`config.mk`:
```
export PLATFORM = ihp-sg13g2
export DESIGN_NAME = alu_op_sequencer_flat
export DESIGN_NICKNAME = d
export VERILOG_FILES = /design/src/rtl/alu_pkg.sv /design/src/rtl/alu_op_sequencer_if.sv /design/src/rtl/alu_op_sequencer.sv /design/src/flat_wrapper.sv
export SDC_FILE = /design/constraint.sdc
export NUM_CORES = 1
export LEC_CHECK = 0
export CAP_MARGIN = 20
export CORE_MARGIN = 24
export CORE_UTILIZATION = 55
export CTS_BUF_LIST = sg13g2_buf_4 sg13g2_buf_8
export CTS_CLUSTER_SIZE = 7
export DETAILED_ROUTE_END_ITERATION = 8
export DONT_BUFFER_PORTS = 1
export PLACE_DENSITY = 0.83
export SYNTH_ARGS = -nofsm -noshare
export SYNTH_HDL_FRONTEND = slang
export SYNTH_SLANG_ARGS = --single-unit
```
`constraint.sdc`:
```
create_clock -name clk -period 1.15 [get_ports clk]
set_input_delay 0.115 -clock clk [delete_from_list [all_inputs] [get_ports clk]]
set_output_delay 0.115 -clock clk [all_outputs]
set_load 0.05 [all_outputs]
```
`src/rtl/alu_pkg.sv`:
```
// Shared opcode constants, state encoding and helpers for the ALU operation sequencer.
// The optional divide-by-zero trap is enabled by ALU_DIV0_TRAP_EN in the top module.
package alu_pkg;

    localparam logic [2:0] OP_ADD = 3'b000;
    localparam logic [2:0] OP_SUB = 3'b001;
    localparam logic [2:0] OP_MUL = 3'b010;
    localparam logic [2:0] OP_DIV = 3'b011;
    localparam logic [2:0] OP_AND = 3'b100;
    localparam logic [2:0] OP_OR  = 3'b101;

    localparam int R15_ADDR = 15;

    typedef enum logic [2:0] {
        ST_IDLE     = 3'd0,
        ST_READ     = 3'd1,
        ST_EXEC     = 3'd2,
        ST_WB       = 3'd3,
        ST_WB15     = 3'd4,
        ST_DONE_ILL = 3'd5
    } state_e;

    function automatic logic is_muldiv(input logic [2:0] op);
        return (op == OP_MUL) || (op == OP_DIV);
    endfunction

    function automatic logic is_legal(input logic [2:0] op);
        return op <= OP_OR;
    endfunction

endpackage

```
`src/rtl/alu_op_sequencer_if.sv`:
```
// Operation handshake between instruction decode (master) and the ALU sequencer (slave).
interface alu_op_sequencer_if #(
    parameter int AW = 4
);
    logic          op_valid;
    logic          op_ready;
    logic [2:0]    op_code;
    logic [AW-1:0] op_rd;
    logic [AW-1:0] op_rs;
    logic [AW-1:0] op_rt;

    modport master (
        output op_valid, op_code, op_rd, op_rs, op_rt,
        input  op_ready
    );

    modport slave (
        input  op_valid, op_code, op_rd, op_rs, op_rt,
        output op_ready
    );
endinterface

```
`src/rtl/alu_op_sequencer.sv`:
```
// Multi-cycle sequencer: reads operands, drives the external ALU, writes r (and R15 for MUL/DIV).
// Define ALU_DIV0_TRAP_EN to trap DIV by zero before the ALU is issued (adds err_div0).
//
// state    | meaning
// IDLE     | op_ready high, waiting for a handshake
// READ     | register-file read of rs/rt into a_q/b_q
// EXEC     | ALU driven from a_q/b_q/op_q; 1 cycle, or MULDIV_CYCLES for MUL/DIV
// WB       | write r_q to rd; retires non-MUL/DIV ops
// WB15     | write r15_q to R15; retires MUL/DIV
// DONE_ILL | retire illegal opcode (or trapped DIV by zero) with no write
module alu_op_sequencer
    import alu_pkg::*;
#(
    parameter int DW            = 16,
    parameter int AW            = 4,
    parameter int MULDIV_CYCLES = 2
) (
    input  logic                clk,
    input  logic                rst,
    alu_op_sequencer_if.slave   op,
    output logic [AW-1:0]       rf_ra_addr,
    output logic [AW-1:0]       rf_rb_addr,
    input  logic [DW-1:0]       rf_ra_data,
    input  logic [DW-1:0]       rf_rb_data,
    output logic [DW-1:0]       alu_a,
    output logic [DW-1:0]       alu_b,
    output logic [2:0]          alu_sel,
    input  logic [DW-1:0]       alu_r,
    input  logic [DW-1:0]       alu_r15,
    input  logic                alu_ovf,
    output logic                rf_we,
    output logic [AW-1:0]       rf_waddr,
    output logic [DW-1:0]       rf_wdata,
    output logic                busy,
    output logic                done,
    output logic                status_ovf,
`ifdef ALU_DIV0_TRAP_EN
    output logic                err_div0,
`endif
    output logic                err_illegal
);

    localparam logic [2:0] S_IDLE     = ST_IDLE;
    localparam logic [2:0] S_READ     = ST_READ;
    localparam logic [2:0] S_EXEC     = ST_EXEC;
    localparam logic [2:0] S_WB       = ST_WB;
    localparam logic [2:0] S_WB15     = ST_WB15;
    localparam logic [2:0] S_DONE_ILL = ST_DONE_ILL;

    localparam int CW = (MULDIV_CYCLES > 1) ? $clog2(MULDIV_CYCLES) : 1;

    logic [2:0]    state_q, state_d;
    logic [2:0]    op_q;
    logic [AW-1:0] rd_q, rs_q, rt_q;
    logic [DW-1:0] a_q, b_q, r_q, r15_q;
    logic          ovf_q;
    logic          status_q;
    logic [CW-1:0] cnt_q;

`ifdef ALU_DIV0_TRAP_EN
    logic div0_q;
    logic div0_hit;

    // Checked on the live read data so the ALU is never issued a zero divisor.
    assign div0_hit = (state_q == S_READ) && (op_q == OP_DIV) && (rf_rb_data == '0);
`endif

    always_comb begin
        state_d = state_q;
        case (state_q)
            S_IDLE: begin
                if (op.op_valid)
                    state_d = is_legal(op.op_code) ? S_READ : S_DONE_ILL;
            end
            S_READ: begin
`ifdef ALU_DIV0_TRAP_EN
                state_d = div0_hit ? S_DONE_ILL : S_EXEC;
`else
                state_d = S_EXEC;
`endif
            end
            S_EXEC: begin
                if (cnt_q == '0)
                    state_d = S_WB;
            end
            S_WB:       state_d = is_muldiv(op_q) ? S_WB15 : S_IDLE;
            S_WB15:     state_d = S_IDLE;
            S_DONE_ILL: state_d = S_IDLE;
            default:    state_d = S_IDLE;
        endcase
    end

    always_ff @(posedge clk) begin
        if (rst) begin
            state_q  <= S_IDLE;
            op_q     <= '0;
            rd_q     <= '0;
            rs_q     <= '0;
            rt_q     <= '0;
            a_q      <= '0;
            b_q      <= '0;
            r_q      <= '0;
            r15_q    <= '0;
            ovf_q    <= 1'b0;
            status_q <= 1'b0;
            cnt_q    <= '0;
`ifdef ALU_DIV0_TRAP_EN
            div0_q   <= 1'b0;
`endif
        end else begin
            state_q <= state_d;

            if ((state_q == S_IDLE) && op.op_valid) begin
                op_q <= op.op_code;
                rd_q <= op.op_rd;
                rs_q <= op.op_rs;
                rt_q <= op.op_rt;
`ifdef ALU_DIV0_TRAP_EN
                div0_q <= 1'b0;
`endif
            end

            if (state_q == S_READ) begin
                a_q   <= rf_ra_data;
                b_q   <= rf_rb_data;
                cnt_q <= is_muldiv(op_q) ? CW'(MULDIV_CYCLES - 1) : '0;
`ifdef ALU_DIV0_TRAP_EN
                div0_q <= div0_hit;
`endif
            end

            // Down-counter: results are captured on terminal count.
            if (state_q == S_EXEC) begin
                if (cnt_q == '0) begin
                    r_q   <= alu_r;
                    r15_q <= alu_r15;
                    ovf_q <= alu_ovf;
                end else begin
                    cnt_q <= cnt_q - CW'(1);
                end
            end

            if (done && (state_q != S_DONE_ILL))
                status_q <= ovf_q;
        end
    end

    always_comb begin
        op.op_ready = 1'b0;
        rf_ra_addr  = '0;
        rf_rb_addr  = '0;
        alu_a       = '0;
        alu_b       = '0;
        alu_sel     = '0;
        rf_we       = 1'b0;
        rf_waddr    = '0;
        rf_wdata    = '0;
        done        = 1'b0;
        err_illegal = 1'b0;
`ifdef ALU_DIV0_TRAP_EN
        err_div0    = 1'b0;
`endif
        case (state_q)
            S_IDLE: op.op_ready = 1'b1;
            S_READ: begin
                rf_ra_addr = rs_q;
                rf_rb_addr = rt_q;
            end
            S_EXEC: begin
                alu_a   = a_q;
                alu_b   = b_q;
                alu_sel = op_q;
            end
            S_WB: begin
                rf_we    = 1'b1;
                rf_waddr = rd_q;
                rf_wdata = r_q;
                done     = !is_muldiv(op_q);
            end
            S_WB15: begin
                rf_we    = 1'b1;
                rf_waddr = AW'(R15_ADDR);
                rf_wdata = r15_q;
                done     = 1'b1;
            end
            S_DONE_ILL: begin
                done = 1'b1;
`ifdef ALU_DIV0_TRAP_EN
                err_illegal = !div0_q;
                err_div0    = div0_q;
`else
                err_illegal = 1'b1;
`endif
            end
            default: ;
        endcase
    end

    assign busy       = (state_q != S_IDLE);
    assign status_ovf = status_q;

endmodule

```
`src/flat_wrapper.sv`:
```
// flat-port wrapper written by rule: the top's interface ports become plain ports
module alu_op_sequencer_flat import alu_pkg::*;
#(
    parameter int DW            = 16,
    parameter int AW            = 4,
    parameter int MULDIV_CYCLES = 2
)
  (clk, rst, rf_ra_addr, rf_rb_addr, rf_ra_data, rf_rb_data, alu_a, alu_b, alu_sel, alu_r, alu_r15, alu_ovf, rf_we, rf_waddr, rf_wdata, busy, done, status_ovf, err_illegal, op_op_valid, op_op_code, op_op_rd, op_op_rs, op_op_rt, op_op_ready);
  alu_op_sequencer_if #(.AW(AW)) op_i ();
  input  logic clk;
  input  logic rst;
  output logic [AW-1:0] rf_ra_addr;
  output logic [AW-1:0] rf_rb_addr;
  input  logic [DW-1:0] rf_ra_data;
  input  logic [DW-1:0] rf_rb_data;
  output logic [DW-1:0] alu_a;
  output logic [DW-1:0] alu_b;
  output logic [2:0] alu_sel;
  input  logic [DW-1:0] alu_r;
  input  logic [DW-1:0] alu_r15;
  input  logic alu_ovf;
  output logic rf_we;
  output logic [AW-1:0] rf_waddr;
  output logic [DW-1:0] rf_wdata;
  output logic busy;
  output logic done;
  output logic status_ovf;
  output logic err_illegal;
  input wire logic [$bits(op_i.op_valid)-1:0] op_op_valid;
  input wire logic [$bits(op_i.op_code)-1:0] op_op_code;
  input wire logic [$bits(op_i.op_rd)-1:0] op_op_rd;
  input wire logic [$bits(op_i.op_rs)-1:0] op_op_rs;
  input wire logic [$bits(op_i.op_rt)-1:0] op_op_rt;
  output wire logic [$bits(op_i.op_ready)-1:0] op_op_ready;
  assign op_i.op_valid = op_op_valid;
  assign op_i.op_code = op_op_code;
  assign op_i.op_rd = op_op_rd;
  assign op_i.op_rs = op_op_rs;
  assign op_i.op_rt = op_op_rt;
  assign op_op_ready = op_i.op_ready;
  alu_op_sequencer #(.DW(DW), .AW(AW), .MULDIV_CYCLES(MULDIV_CYCLES)) u_core (.clk(clk), .rst(rst), .op(op_i), .rf_ra_addr(rf_ra_addr), .rf_rb_addr(rf_rb_addr), .rf_ra_data(rf_ra_data), .rf_rb_data(rf_rb_data), .alu_a(alu_a), .alu_b(alu_b), .alu_sel(alu_sel), .alu_r(alu_r), .alu_r15(alu_r15), .alu_ovf(alu_ovf), .rf_we(rf_we), .rf_waddr(rf_waddr), .rf_wdata(rf_wdata), .busy(busy), .done(done), .status_ovf(status_ovf), .err_illegal(err_illegal));
endmodule
```
==> flow_metrics.py, run 1 <==
metrics = {
    "run_status": {
        "outcome": "finished with violations",
        "failed_checks": "hold timing, fanout limit, setup timing",
    },
    "sta": {
        "finalSetupTns_ns": -13.30,
        "slew_headroom_pct": 89.5,
        "whs_ns": -0.156,
        "hold_viol_final": 84,
        "fmax_mhz": 724,
        "min_period_over_period_pct": 120,
        "fin_crit_ns": 1.38,
        "finalClockSkew_ns": 0.00738,
        "drv_fanout": 1,
        "drv_slew": 0,
        "rsz0062_at_grt": "yes",
        "timing.final.ws_setup_ns": -0.231,
        "tightest_slew_ns": 0.262,
        "finalSetupViolations": 93,
    },
    "logic_synthesis": {
        "synth_top_cells_by_count": "nand2_1, dfrbpq_1, a21oi_1",
        "ys_warn_count": 1,
        "yosys.area.top_type": "dfrbpq_1",
        "synth_area_um2": 8060,
        "ys_ff_latch": 85,
        "synth_cell_types": 30,
        "ys_dominant_reg_cell": "dfrbpq_1",
        "avgSynthCellArea_um2": 16.8,
        "synth_most_common_cell": "nand2_1",
        "syn_inst": 479,
        "ys_seq_area_share_pct": 51.7,
        "synth_top_area_share_pct": 51.7,
        "synth.area.top_cells": "dfrbpq_1, nand2_1, a21oi_2",
    },
    "drt": {
        "metal2_length_um": 15300,
        "drc": 0,
        "initialDrtViolationCount": 454,
        "wl_per_cell_um": 34.0,
        "route.metal4.wl_um": 2150,
        "vias_per_cell": 5.92,
        "totalWireLength_um": 26600,
        "ant_nets": 0,
        "routed-wl-metal3_um": 9070,
        "vias": 4631,
        "drtPass1Iterations": 5,
    },
    "worst_hold_path": {
        "hold_path.class": "input port to flop",
        "min_from": "rst",
    },
    "cells_and_area": {
        "nNetsFinal": 856,
        "seqCellArea_um2": 4170,
        "fill_cells": 296,
        "syn2layout_area_growth_pct": 61.7,
        "antenna_cells": 0,
        "finish.utilization_pct": 91.9,
        "multi_input_area_um2": 3420,
        "drive_gt1_share_pct": 36.6,
    },
    "cts": {
        "clockRootBuffer": "buf_4",
        "insertion_delay_ns": 0.33,
        "clock-sinks": 85,
        "numCtsBuffers": 17,
        "path_clk_slew_ns": 0.04,
        "cts_tree": "done",
        "htreeDepth": 4,
        "cts_max_path_buffers": 2,
    },
    "critical_path": {
        "cp.required_ns": 1.03,
        "r2r_start": "u_core.state_q[0]",
        "cp_max_fo": 6,
        "crit_arrival_ns": 1.27,
        "criticalPathCategory": "flop to output pin",
        "worst_setup_path_end_kind": "output pin",
        "critPathLaunchType": "flop",
        "startpoint": "u_core.state_q[1]",
    },
    "floorplan": {
        "io_pins": 152,
        "dieHeight_um": 169,
        "initial_utilization_pct": 56.9,
        "rows": 31,
        "die-area_um2": 28600,
        "die_w_um": 169,
        "core_area_um2": 14200,
        "tap_cells": 0,
    },
    "pwr": {
        "switchingPower_w": 0.00194,
        "peakVddDrop_v": 0.0125,
        "p_leak_nw": 257,
        "power_density_nw_per_um2": 645,
        "clkPwrFrac_pct": 23.1,
        "p_sw_share_pct": 23.1,
        "seq_power_share_pct": 53.4,
        "combPwrFrac_pct": 23.6,
        "p_int_w": 0.00647,
    },
    "global_route": {
        "antenna_found_initial": 0,
        "grt_pass1_wl_um": 34100,
        "grt_max_degree": 87,
        "grt_pass1_vias": 4396,
        "grtUsageTotal_pct": 10.8,
        "globalRouteOverflowTotal": 0,
    },
    "flow_run": {
        "maxCapViolCount": 0,
    },
    "placement": {
        "io_buffer_count": 0,
        "gp_congestion": 0.558,
        "post-dp-hpwl_um": 14600,
        "dp_slack_ns": -0.0786,
    },
}
## metrics by stage
stage	hold slack, ns	total power, W	area [um2]	cells
2_1_floorplan	0.214	0.00545	8670	563
3_3_place_gp	0.209	0.00557	10000	642
3_5_place_dp	0.213	0.00563	10100	645
4_1_cts	-0.139	0.00784	12100	763
5_1_grt	-0.132	0.00865	13000	782
6_report	-0.156	0.00841	13000	782
## worst paths after layout
kind	slack [ns]	to	depth (start not counted)
worst max-delay path	-0.23	rf_wdata[11]	8
worst min register to register	0.30	u_core.rd_q[3]	2
worst min-delay path	-0.16	u_core.r15_q[2]	1
worst max register to register	-0.09	u_core.a_q[14]	10
## area by class of cell
cell class	count	area share, %
repair buffers	228	32.7
flip-flops and latches	85	32.0
multi-input cells	337	26.3
tie cells	85	4.73
clock buffers	17	3.01
inverters	19	0.877
clock inverters	11	0.459
## registers in the layout, summed over array words and instances (netlist names)
signal,count
u_core.rt_q,4
u_core.op_q,3
u_core.r15_q,16
u_core.cnt_q,1
u_core.status_ovf,1
u_core.state_q,3
u_core.b_q,16
u_core.r_q,16
u_core.rs_q,4
u_core.rd_q,4
u_core.a_q,16
u_core.ovf_q,1
## repair_timing
action / in CTS / in global routing
pin swaps: 20 / 32
hold buffers: 69 / 11
endpoints found under the setup margin: 70 / 130
gates resized for setup: 50 / 120
setup buffers: 28 / 15
hold endpoints to repair: 84 / 83
## power by group through the flow
stage / sequential [W] / clock, W / combinational (W)
floorplan: 0.00448 / 0 / 0.000975
global placement: 0.00449 / 0 / 0.00108
detailed placement: 0.00451 / 0 / 0.00112
CTS: 0.00447 / 0.00189 / 0.00148
global route: 0.00450 / 0.00206 / 0.00209
finish: 0.00449 / 0.00194 / 0.00198
## kinds of logic (layout without fill, tap and decap cells)
group	after synthesis	in the layout	share of synthesized area (%)
muxes	1	1	0.225
and+or+nand+nor	230	230	23.9
AOI/OAI and AO/OA	105	105	14.6
buffers and inverters	56	275	9.32
other	1	85	0.0900
xor gates and xnor gates	1	1	0.180
DFF	85	85	51.7
## critical path, stage by stage (launching register included)
cell and delay, ns:
dfrbpq_2 0.21, nand2b_1 0.13, nor2_2 0.13, buf_8 0.11
buf_16 0.07, buf_8 0.06, a22oi_1 0.07, inv_1 0.07
buf_8 0.10
## per-layer routing
| metal | up-vias | share of wire (%) | GRT usage (%) |
|---|---|---|---|
| Metal1 | 2119 | - | - |
| Metal2 | 2214 | 58 | 31.1 |
| Metal3 | 296 | 34 | 13.7 |
| Metal4 | 2 | 8.1 | 0.377 |
| Metal5 | - | 0.11 | 0 |
## cells in the final DEF (no fill, tap or decap), drive strengths merged, types with 3 or more instances in the layout
| cell | n |
|---|---|
| nor2b | 7 |
| and2 | 47 |
| buf | 165 |
| a21o | 4 |
| nor2 | 4 |
| dfrbpq | 85 |
| a22oi | 16 |
| dlygate4sd3 | 79 |
| tiehi | 85 |
| nand2b | 3 |
| a21oi | 83 |
| inv | 30 |
| nand2 | 165 |
Note: power is estimated with default switching activity, not from simulation.
==> run 2, diff against run 1 <==
--- a/config.mk
+++ b/config.mk
@@ -7,12 +7,12 @@
 export LEC_CHECK = 0
 export CAP_MARGIN = 20
 export CORE_MARGIN = 24
-export CORE_UTILIZATION = 55
+export CORE_UTILIZATION = 40
 export CTS_BUF_LIST = sg13g2_buf_4 sg13g2_buf_8
 export CTS_CLUSTER_SIZE = 7
 export DETAILED_ROUTE_END_ITERATION = 8
 export DONT_BUFFER_PORTS = 1
-export PLACE_DENSITY = 0.83
+export PLACE_DENSITY = 0.66
 export SYNTH_ARGS = -nofsm -noshare
 export SYNTH_HDL_FRONTEND = slang
 export SYNTH_SLANG_ARGS = --single-unit
==> run 2 against run 1 <==
Effect of this change:
- the flow finishes with violations (fanout limit, setup timing)
- sequential share of layout area is 1.8 points higher
- final area down 5.3%
- die area is 26% higher
- global-route usage is 3.4 points lower
- worst hold slack better by 0.17 ns
- critical path type unchanged
- critical endpoint is now rf_wdata[10]
==> flow_metrics.py, run 2 (same netlist as run 1, synthesis figures left out) <==
metrics = {
    "drt": {
        "wl_per_cell_um": 26.7,
        "drtPass1Iterations": 4,
        "vias": 3961,
        "vias_per_cell": 5.09,
        "totalWireLength_um": 20800,
        "drc": 0,
        "ant_nets": 0,
        "initialDrtViolationCount": 218,
    },
    "placement": {
        "io_buffer_count": 0,
        "gp_congestion": 0.553,
        "post-dp-hpwl_um": 14400,
    },
    "cts": {
        "clockRootBuffer": "buf_8",
        "path_clk_slew_ns": 0.03,
        "insertion_delay_ns": 0.23,
        "clock-sinks": 85,
        "htreeDepth": 4,
        "cts_tree": "done",
        "cts_max_path_buffers": 2,
        "numCtsBuffers": 17,
    },
    "cells_and_area": {
        "finish.utilization_pct": 64.0,
        "drive_gt1_share_pct": 26.7,
        "fill_cells": 935,
        "antenna_cells": 0,
        "syn2layout_area_growth_pct": 53.0,
        "layout_common_cells": "nand2_1, buf_8, tiehi",
        "nNetsFinal": 852,
        "layout_commonest_cell": "nand2_1",
    },
    "floorplan": {
        "die_w_um": 190,
        "initial_utilization_pct": 41.8,
        "core_area_um2": 19300,
        "tap_cells": 0,
        "rows": 36,
        "die-area_um2": 36100,
        "io_pins": 152,
        "dieHeight_um": 190,
    },
    "critical_path": {
        "r2r_cells": 8,
        "reg2reg_to": "u_core.r_q[1]",
        "worst_setup_path_end_kind": "output pin",
        "cp_max_fo": 8,
        "crit_arrival_ns": 1.07,
        "critPathLaunchType": "flop",
        "reg2reg_slack_ns": 0.09,
        "r2r_start": "u_core.state_q[0]",
        "criticalPathCategory": "flop to output pin",
        "cp.required_ns": 1.03,
    },
    "pwr": {
        "p_total_w": 0.00800,
        "peakVddDrop_v": 0.0103,
        "p_leak_nw": 560,
        "power_density_nw_per_um2": 649,
    },
    "global_route": {
        "globalRouteOverflowTotal": 0,
        "grt_pass1_wl_um": 30200,
        "grt_max_degree": 41,
        "grtUsageTotal_pct": 7.44,
        "antenna_found_initial": 0,
        "grt_pass1_vias": 4179,
    },
    "sta": {
        "slew_headroom_pct": 88.5,
        "finalSetupViolations": 20,
        "whs_ns": 0.00987,
        "drv_slew": 0,
        "min_period_over_period_pct": 103,
        "fmax_mhz": 843,
        "finalSetupTns_ns": -0.244,
        "finalClockSkew_ns": 0.00417,
        "fin_crit_ns": 1.19,
        "rsz0062_at_grt": "yes",
        "tightest_slew_ns": 0.289,
        "timing.final.ws_setup_ns": -0.0361,
        "drv_fanout": 1,
        "hold_viol_final": 0,
    },
    "worst_hold_path": {
        "min_to": "u_core.a_q[12]",
        "hold_depth": 2,
        "min_from": "rf_ra_data[12]",
        "hold_path.class": "input port to flop",
    },
    "run_status": {
        "failed_checks": "fanout limit, setup timing",
        "outcome": "finished with violations",
    },
    "flow_run": {
        "maxCapViolCount": 0,
    },
}
-- run 2: cell count changes in the layout (fill, tap and decap cells not counted), sizes merged --
cell,change
dlygate4sd3,+1
buf,-4
dlygate4sd2,-1
-- run 2: how the worst max path moves through the flow --
stage	from	endpoint	slack [ns]	cells after the start
finish	u_core.state_q[0]	rf_wdata[10]	-0.04	7
global route	u_core.state_q[2]	rf_wdata[6]	-0.11	6
CTS	u_core.state_q[0]	rf_wdata[6]	-0.05	7
detailed placement	u_core.state_q[1]	rf_wdata[13]	0.04	7
global placement	u_core.state_q[1]	rf_wdata[10]	0.05	7
floorplan	u_core.state_q[2]	u_core.state_q[2]	0.03	5
-- run 2: worst max-delay path, stage by stage (launching register included) --
cell and delay [ns]:
dfrbpq_2 0.21, buf_8 0.08, nand2_2 0.04, nor2_2 0.14
buf_8 0.13, a22oi_1 0.06, inv_1 0.08, buf_8 0.10
-- run 2: area by class of cell --
type	count	area (um2)	area share, %
Sequential cell	85	4170	33.8
Inverter	19	118	0.956
Timing Repair Buffer	224	3820	30.9
Clock inverter	11	59.9	0.485
Clock buffer	17	401	3.25
Multi-Input combinational cell	337	3160	25.6
Tie cell	85	617	5.00
-- run 2: repair_timing --
| action | 4_1_cts | 5_1_grt |
|---|---|---|
| setup buffers | 9 | 8 |
| resized for setup | 38 | 19 |
| endpoints found under the hold margin | 77 | 0 |
| endpoints found under the setup margin | 66 | 117 |
| pin swaps | 20 | 8 |
| hold buffers | 80 | 0 |
-- run 2: routing by layer --
layer / up-vias / GRT usage [%] / part of all wire (%) / wire, um
Metal5: - / 0 / 0 / 0
Metal1: 2119 / - / - / -
Metal3: 60 / 11.4 / 43 / 8870
Metal2: 1782 / 19.1 / 55 / 11500
Metal4: 0 / 0 / 2.0 / 417
-- run 2: report_power, final --
group          total (W)  internal, W  switching, W
Combinational    0.00161     0.000802      0.000803
Sequential       0.00447      0.00437     0.0000939
Clock            0.00193      0.00111      0.000821
Total            0.00800      0.00628       0.00172
-- run 2: metrics by stage --
| stage | area, um2 | worst slack, ns | instances |
|---|---|---|---|
| after CTS | 12000 | -0.0533 | 756 |
| after global placement | 10000 | 0.0524 | 639 |
| after floorplan | 8670 | 0.0279 | 563 |
| after detailed placement | 10000 | 0.0386 | 639 |
| after global routing | 12300 | -0.111 | 778 |
| final | 12300 | -0.0361 | 778 |
==> run 3, diff against run 2 <==
--- a/config.mk
+++ b/config.mk
@@ -7,12 +7,12 @@
 export LEC_CHECK = 0
 export CAP_MARGIN = 20
 export CORE_MARGIN = 24
-export CORE_UTILIZATION = 40
+export CORE_UTILIZATION = 60
 export CTS_BUF_LIST = sg13g2_buf_4 sg13g2_buf_8
 export CTS_CLUSTER_SIZE = 7
 export DETAILED_ROUTE_END_ITERATION = 8
 export DONT_BUFFER_PORTS = 1
-export PLACE_DENSITY = 0.66
+export PLACE_DENSITY = 0.89
 export SYNTH_ARGS = -nofsm -noshare
 export SYNTH_HDL_FRONTEND = slang
 export SYNTH_SLANG_ARGS = --single-unit
==> run 3 against run 2 <==
Effect of this change:
- the flow finishes with violations (hold timing, fanout limit, setup timing)
- combinational power rose by 12%
- clock skew increased by 0.0064 ns
- worst hold slack got worse by 0.18 ns
- sequential cell count stayed put
- first-iteration DRC count grew to 2.6 times the previous value
- critical path depth stayed put
- routed wire length increased by 41%
- core utilization is 31 points higher
- count of clock-buffer cells in the layout unchanged
- critical path type unchanged
==> flow_metrics.py, run 3 (same netlist as run 1, synthesis figures left out) <==
metrics = {
    "drt": {
        "initialDrtViolationCount": 563,
        "ant_nets": 0,
        "vias": 5114,
        "drtPass1Iterations": 5,
        "vias_per_cell": 6.69,
        "drc": 0,
        "totalWireLength_um": 29400,
        "wl_per_cell_um": 38.4,
    },
    "floorplan": {
        "die-area_um2": 26900,
        "io_pins": 152,
        "tap_cells": 0,
        "core_area_um2": 13100,
        "dieHeight_um": 164,
        "die_w_um": 164,
        "rows": 30,
        "initial_utilization_pct": 61.5,
    },
    "worst_hold_path": {
        "hold_path.class": "input port to flop",
        "min_from": "rst",
        "hold_depth": 1,
        "min_to": "u_core.r15_q[5]",
    },
    "run_status": {
        "outcome": "finished with violations",
        "failed_checks": "hold timing, fanout limit, setup timing",
    },
    "cells_and_area": {
        "syn2layout_area_growth_pct": 54.9,
        "drive_gt1_share_pct": 32.3,
        "antenna_cells": 0,
        "finish.utilization_pct": 95.2,
        "fill_cells": 231,
        "layout_common_cells": "nand2_1, buf_8, tiehi",
        "nNetsFinal": 838,
        "layout_commonest_cell": "nand2_1",
    },
    "sta": {
        "hold_viol_final": 84,
        "fmax_mhz": 733,
        "tightest_slew_ns": 0.247,
        "finalClockSkew_ns": 0.0106,
        "timing.final.ws_setup_ns": -0.213,
        "rsz0062_at_grt": "yes",
        "min_period_over_period_pct": 119,
        "whs_ns": -0.170,
        "drv_fanout": 1,
        "drv_slew": 0,
        "fin_crit_ns": 1.36,
        "finalSetupViolations": 75,
        "slew_headroom_pct": 90.1,
    },
    "critical_path": {
        "cp_num_buf_inv": 5,
        "cp_max_fo": 4,
        "cp_cell_sequence": "buf_8 -> nor2_2 -> buf_8 -> buf_8 -> inv_4 -> o21ai_1 -> buf_8",
        "critPathMostFrequentCell": "buf_8",
        "crit_arrival_ns": 1.25,
        "worst_setup_path_end_kind": "output pin",
        "path_depth": 7,
        "slowest_stage": "dfrbpq_2",
        "critPathMaxStageDelay_ns": 0.22,
        "r2r_cells": 8,
        "crit_family": "buffers and inverters",
        "cp.required_ns": 1.03,
        "reg2reg_to": "u_core.state_q[2]",
        "r2r_start": "u_core.state_q[2]",
        "criticalPathCategory": "flop to output pin",
        "critPathLaunchType": "flop",
        "reg2reg_slack_ns": -0.04,
    },
    "global_route": {
        "grt_pass1_vias": 4508,
        "metal4_usage_pct": 0.986,
        "antenna_found_initial": 0,
        "grt.busiest_layer": "Metal2",
        "grt_pass1_wl_um": 37100,
        "grtUsagemetal2_pct": 37.2,
        "use_metal3_pct": 15.8,
        "globalRouteOverflowTotal": 0,
        "grtUsageTotal_pct": 12.8,
        "grt_max_degree": 87,
    },
    "placement": {
        "dp_slack_ns": 0.0218,
        "gp_congestion": 0.550,
        "io_buffer_count": 0,
        "post-dp-hpwl_um": 14500,
    },
    "cts": {
        "numCtsBuffers": 17,
        "cts_tree": "done",
        "clock-sinks": 85,
        "cts_max_path_buffers": 2,
        "htreeDepth": 4,
        "insertion_delay_ns": 0.35,
        "clockRootBuffer": "buf_4",
        "path_clk_slew_ns": 0.04,
    },
    "flow_run": {
        "maxCapViolCount": 0,
    },
    "pwr": {
        "peakVddDrop_v": 0.0106,
        "p_leak_nw": 216,
        "power_density_nw_per_um2": 662,
    },
}
==> run 3: area by class of cell <==
type | count | area [um2] | area share (%)
clock inverter | 11 | 59.9 | 0.479
tie | 85 | 617 | 4.94
inverter | 19 | 118 | 0.944
clock buffer | 17 | 392 | 3.14
multi-input combinational | 337 | 3260 | 26.1
timing repair buffer | 210 | 3880 | 31.0
sequential | 85 | 4170 | 33.4
==> run 3: worst reg2reg max path, stage delays in order, from the launching register on <==
cell and delay (ns):
dfrbpq_2 0.22, nor2_2 0.10, buf_1 0.12, buf_8 0.09, buf_8 0.07, nand2b_2 0.07
inv_2 0.06, nand3_1 0.10, a221oi_1 0.21
==> run 3: what timing repair did <==
| item | CTS | global route |
|---|---|---|
| gates resized for setup | 45 | 70 |
| hold buffers | 76 | 5 |
| endpoints found under the hold margin | 84 | 83 |
| setup buffers | 16 | 10 |
| setup endpoints to repair | 67 | 110 |
| pin swaps | 26 | 18 |
==> run 3: worst max-delay path by stage <==
| stage | from | slack [ns] | to |
|---|---|---|---|
| global placement | u_core.state_q[1] | 0.07 | rf_wdata[10] |
| finish | u_core.state_q[2] | -0.21 | done |
| detailed placement | u_core.state_q[0] | 0.02 | u_core.b_q[9] |
| global route | u_core.state_q[0] | -0.28 | rf_wdata[11] |
| CTS | u_core.state_q[1] | -0.17 | rf_wdata[7] |
| floorplan | u_core.state_q[2] | 0.03 | u_core.state_q[2] |
==> run 3: routing by layer <==
metal   wire, um  up-vias
Metal4      4560       22
Metal1         -     2088
Metal5       111        -
Metal2     14400     2459
Metal3     10300      545
==> run 3: report_power, final <==
part	internal [W]	total (W)	switching, W
Clock	0.00108	0.00197	0.000885
Combinational	0.000855	0.00180	0.000945
Sequential	0.00437	0.00451	0.000137
==> run 3: per-stage QoR <==
step,std cells,area (um2),total power (W),hold WS (ns),TNS (ns)
2_1_floorplan,563,8670,0.00545,0.214,0
3_3_place_gp,632,9940,0.00557,0.203,0
3_5_place_dp,632,9940,0.00563,0.218,0
4_1_cts,752,12000,0.00783,-0.133,-7.60
5_1_grt,764,12500,0.00848,-0.142,-16.13
6_report,764,12500,0.00827,-0.170,-10.37
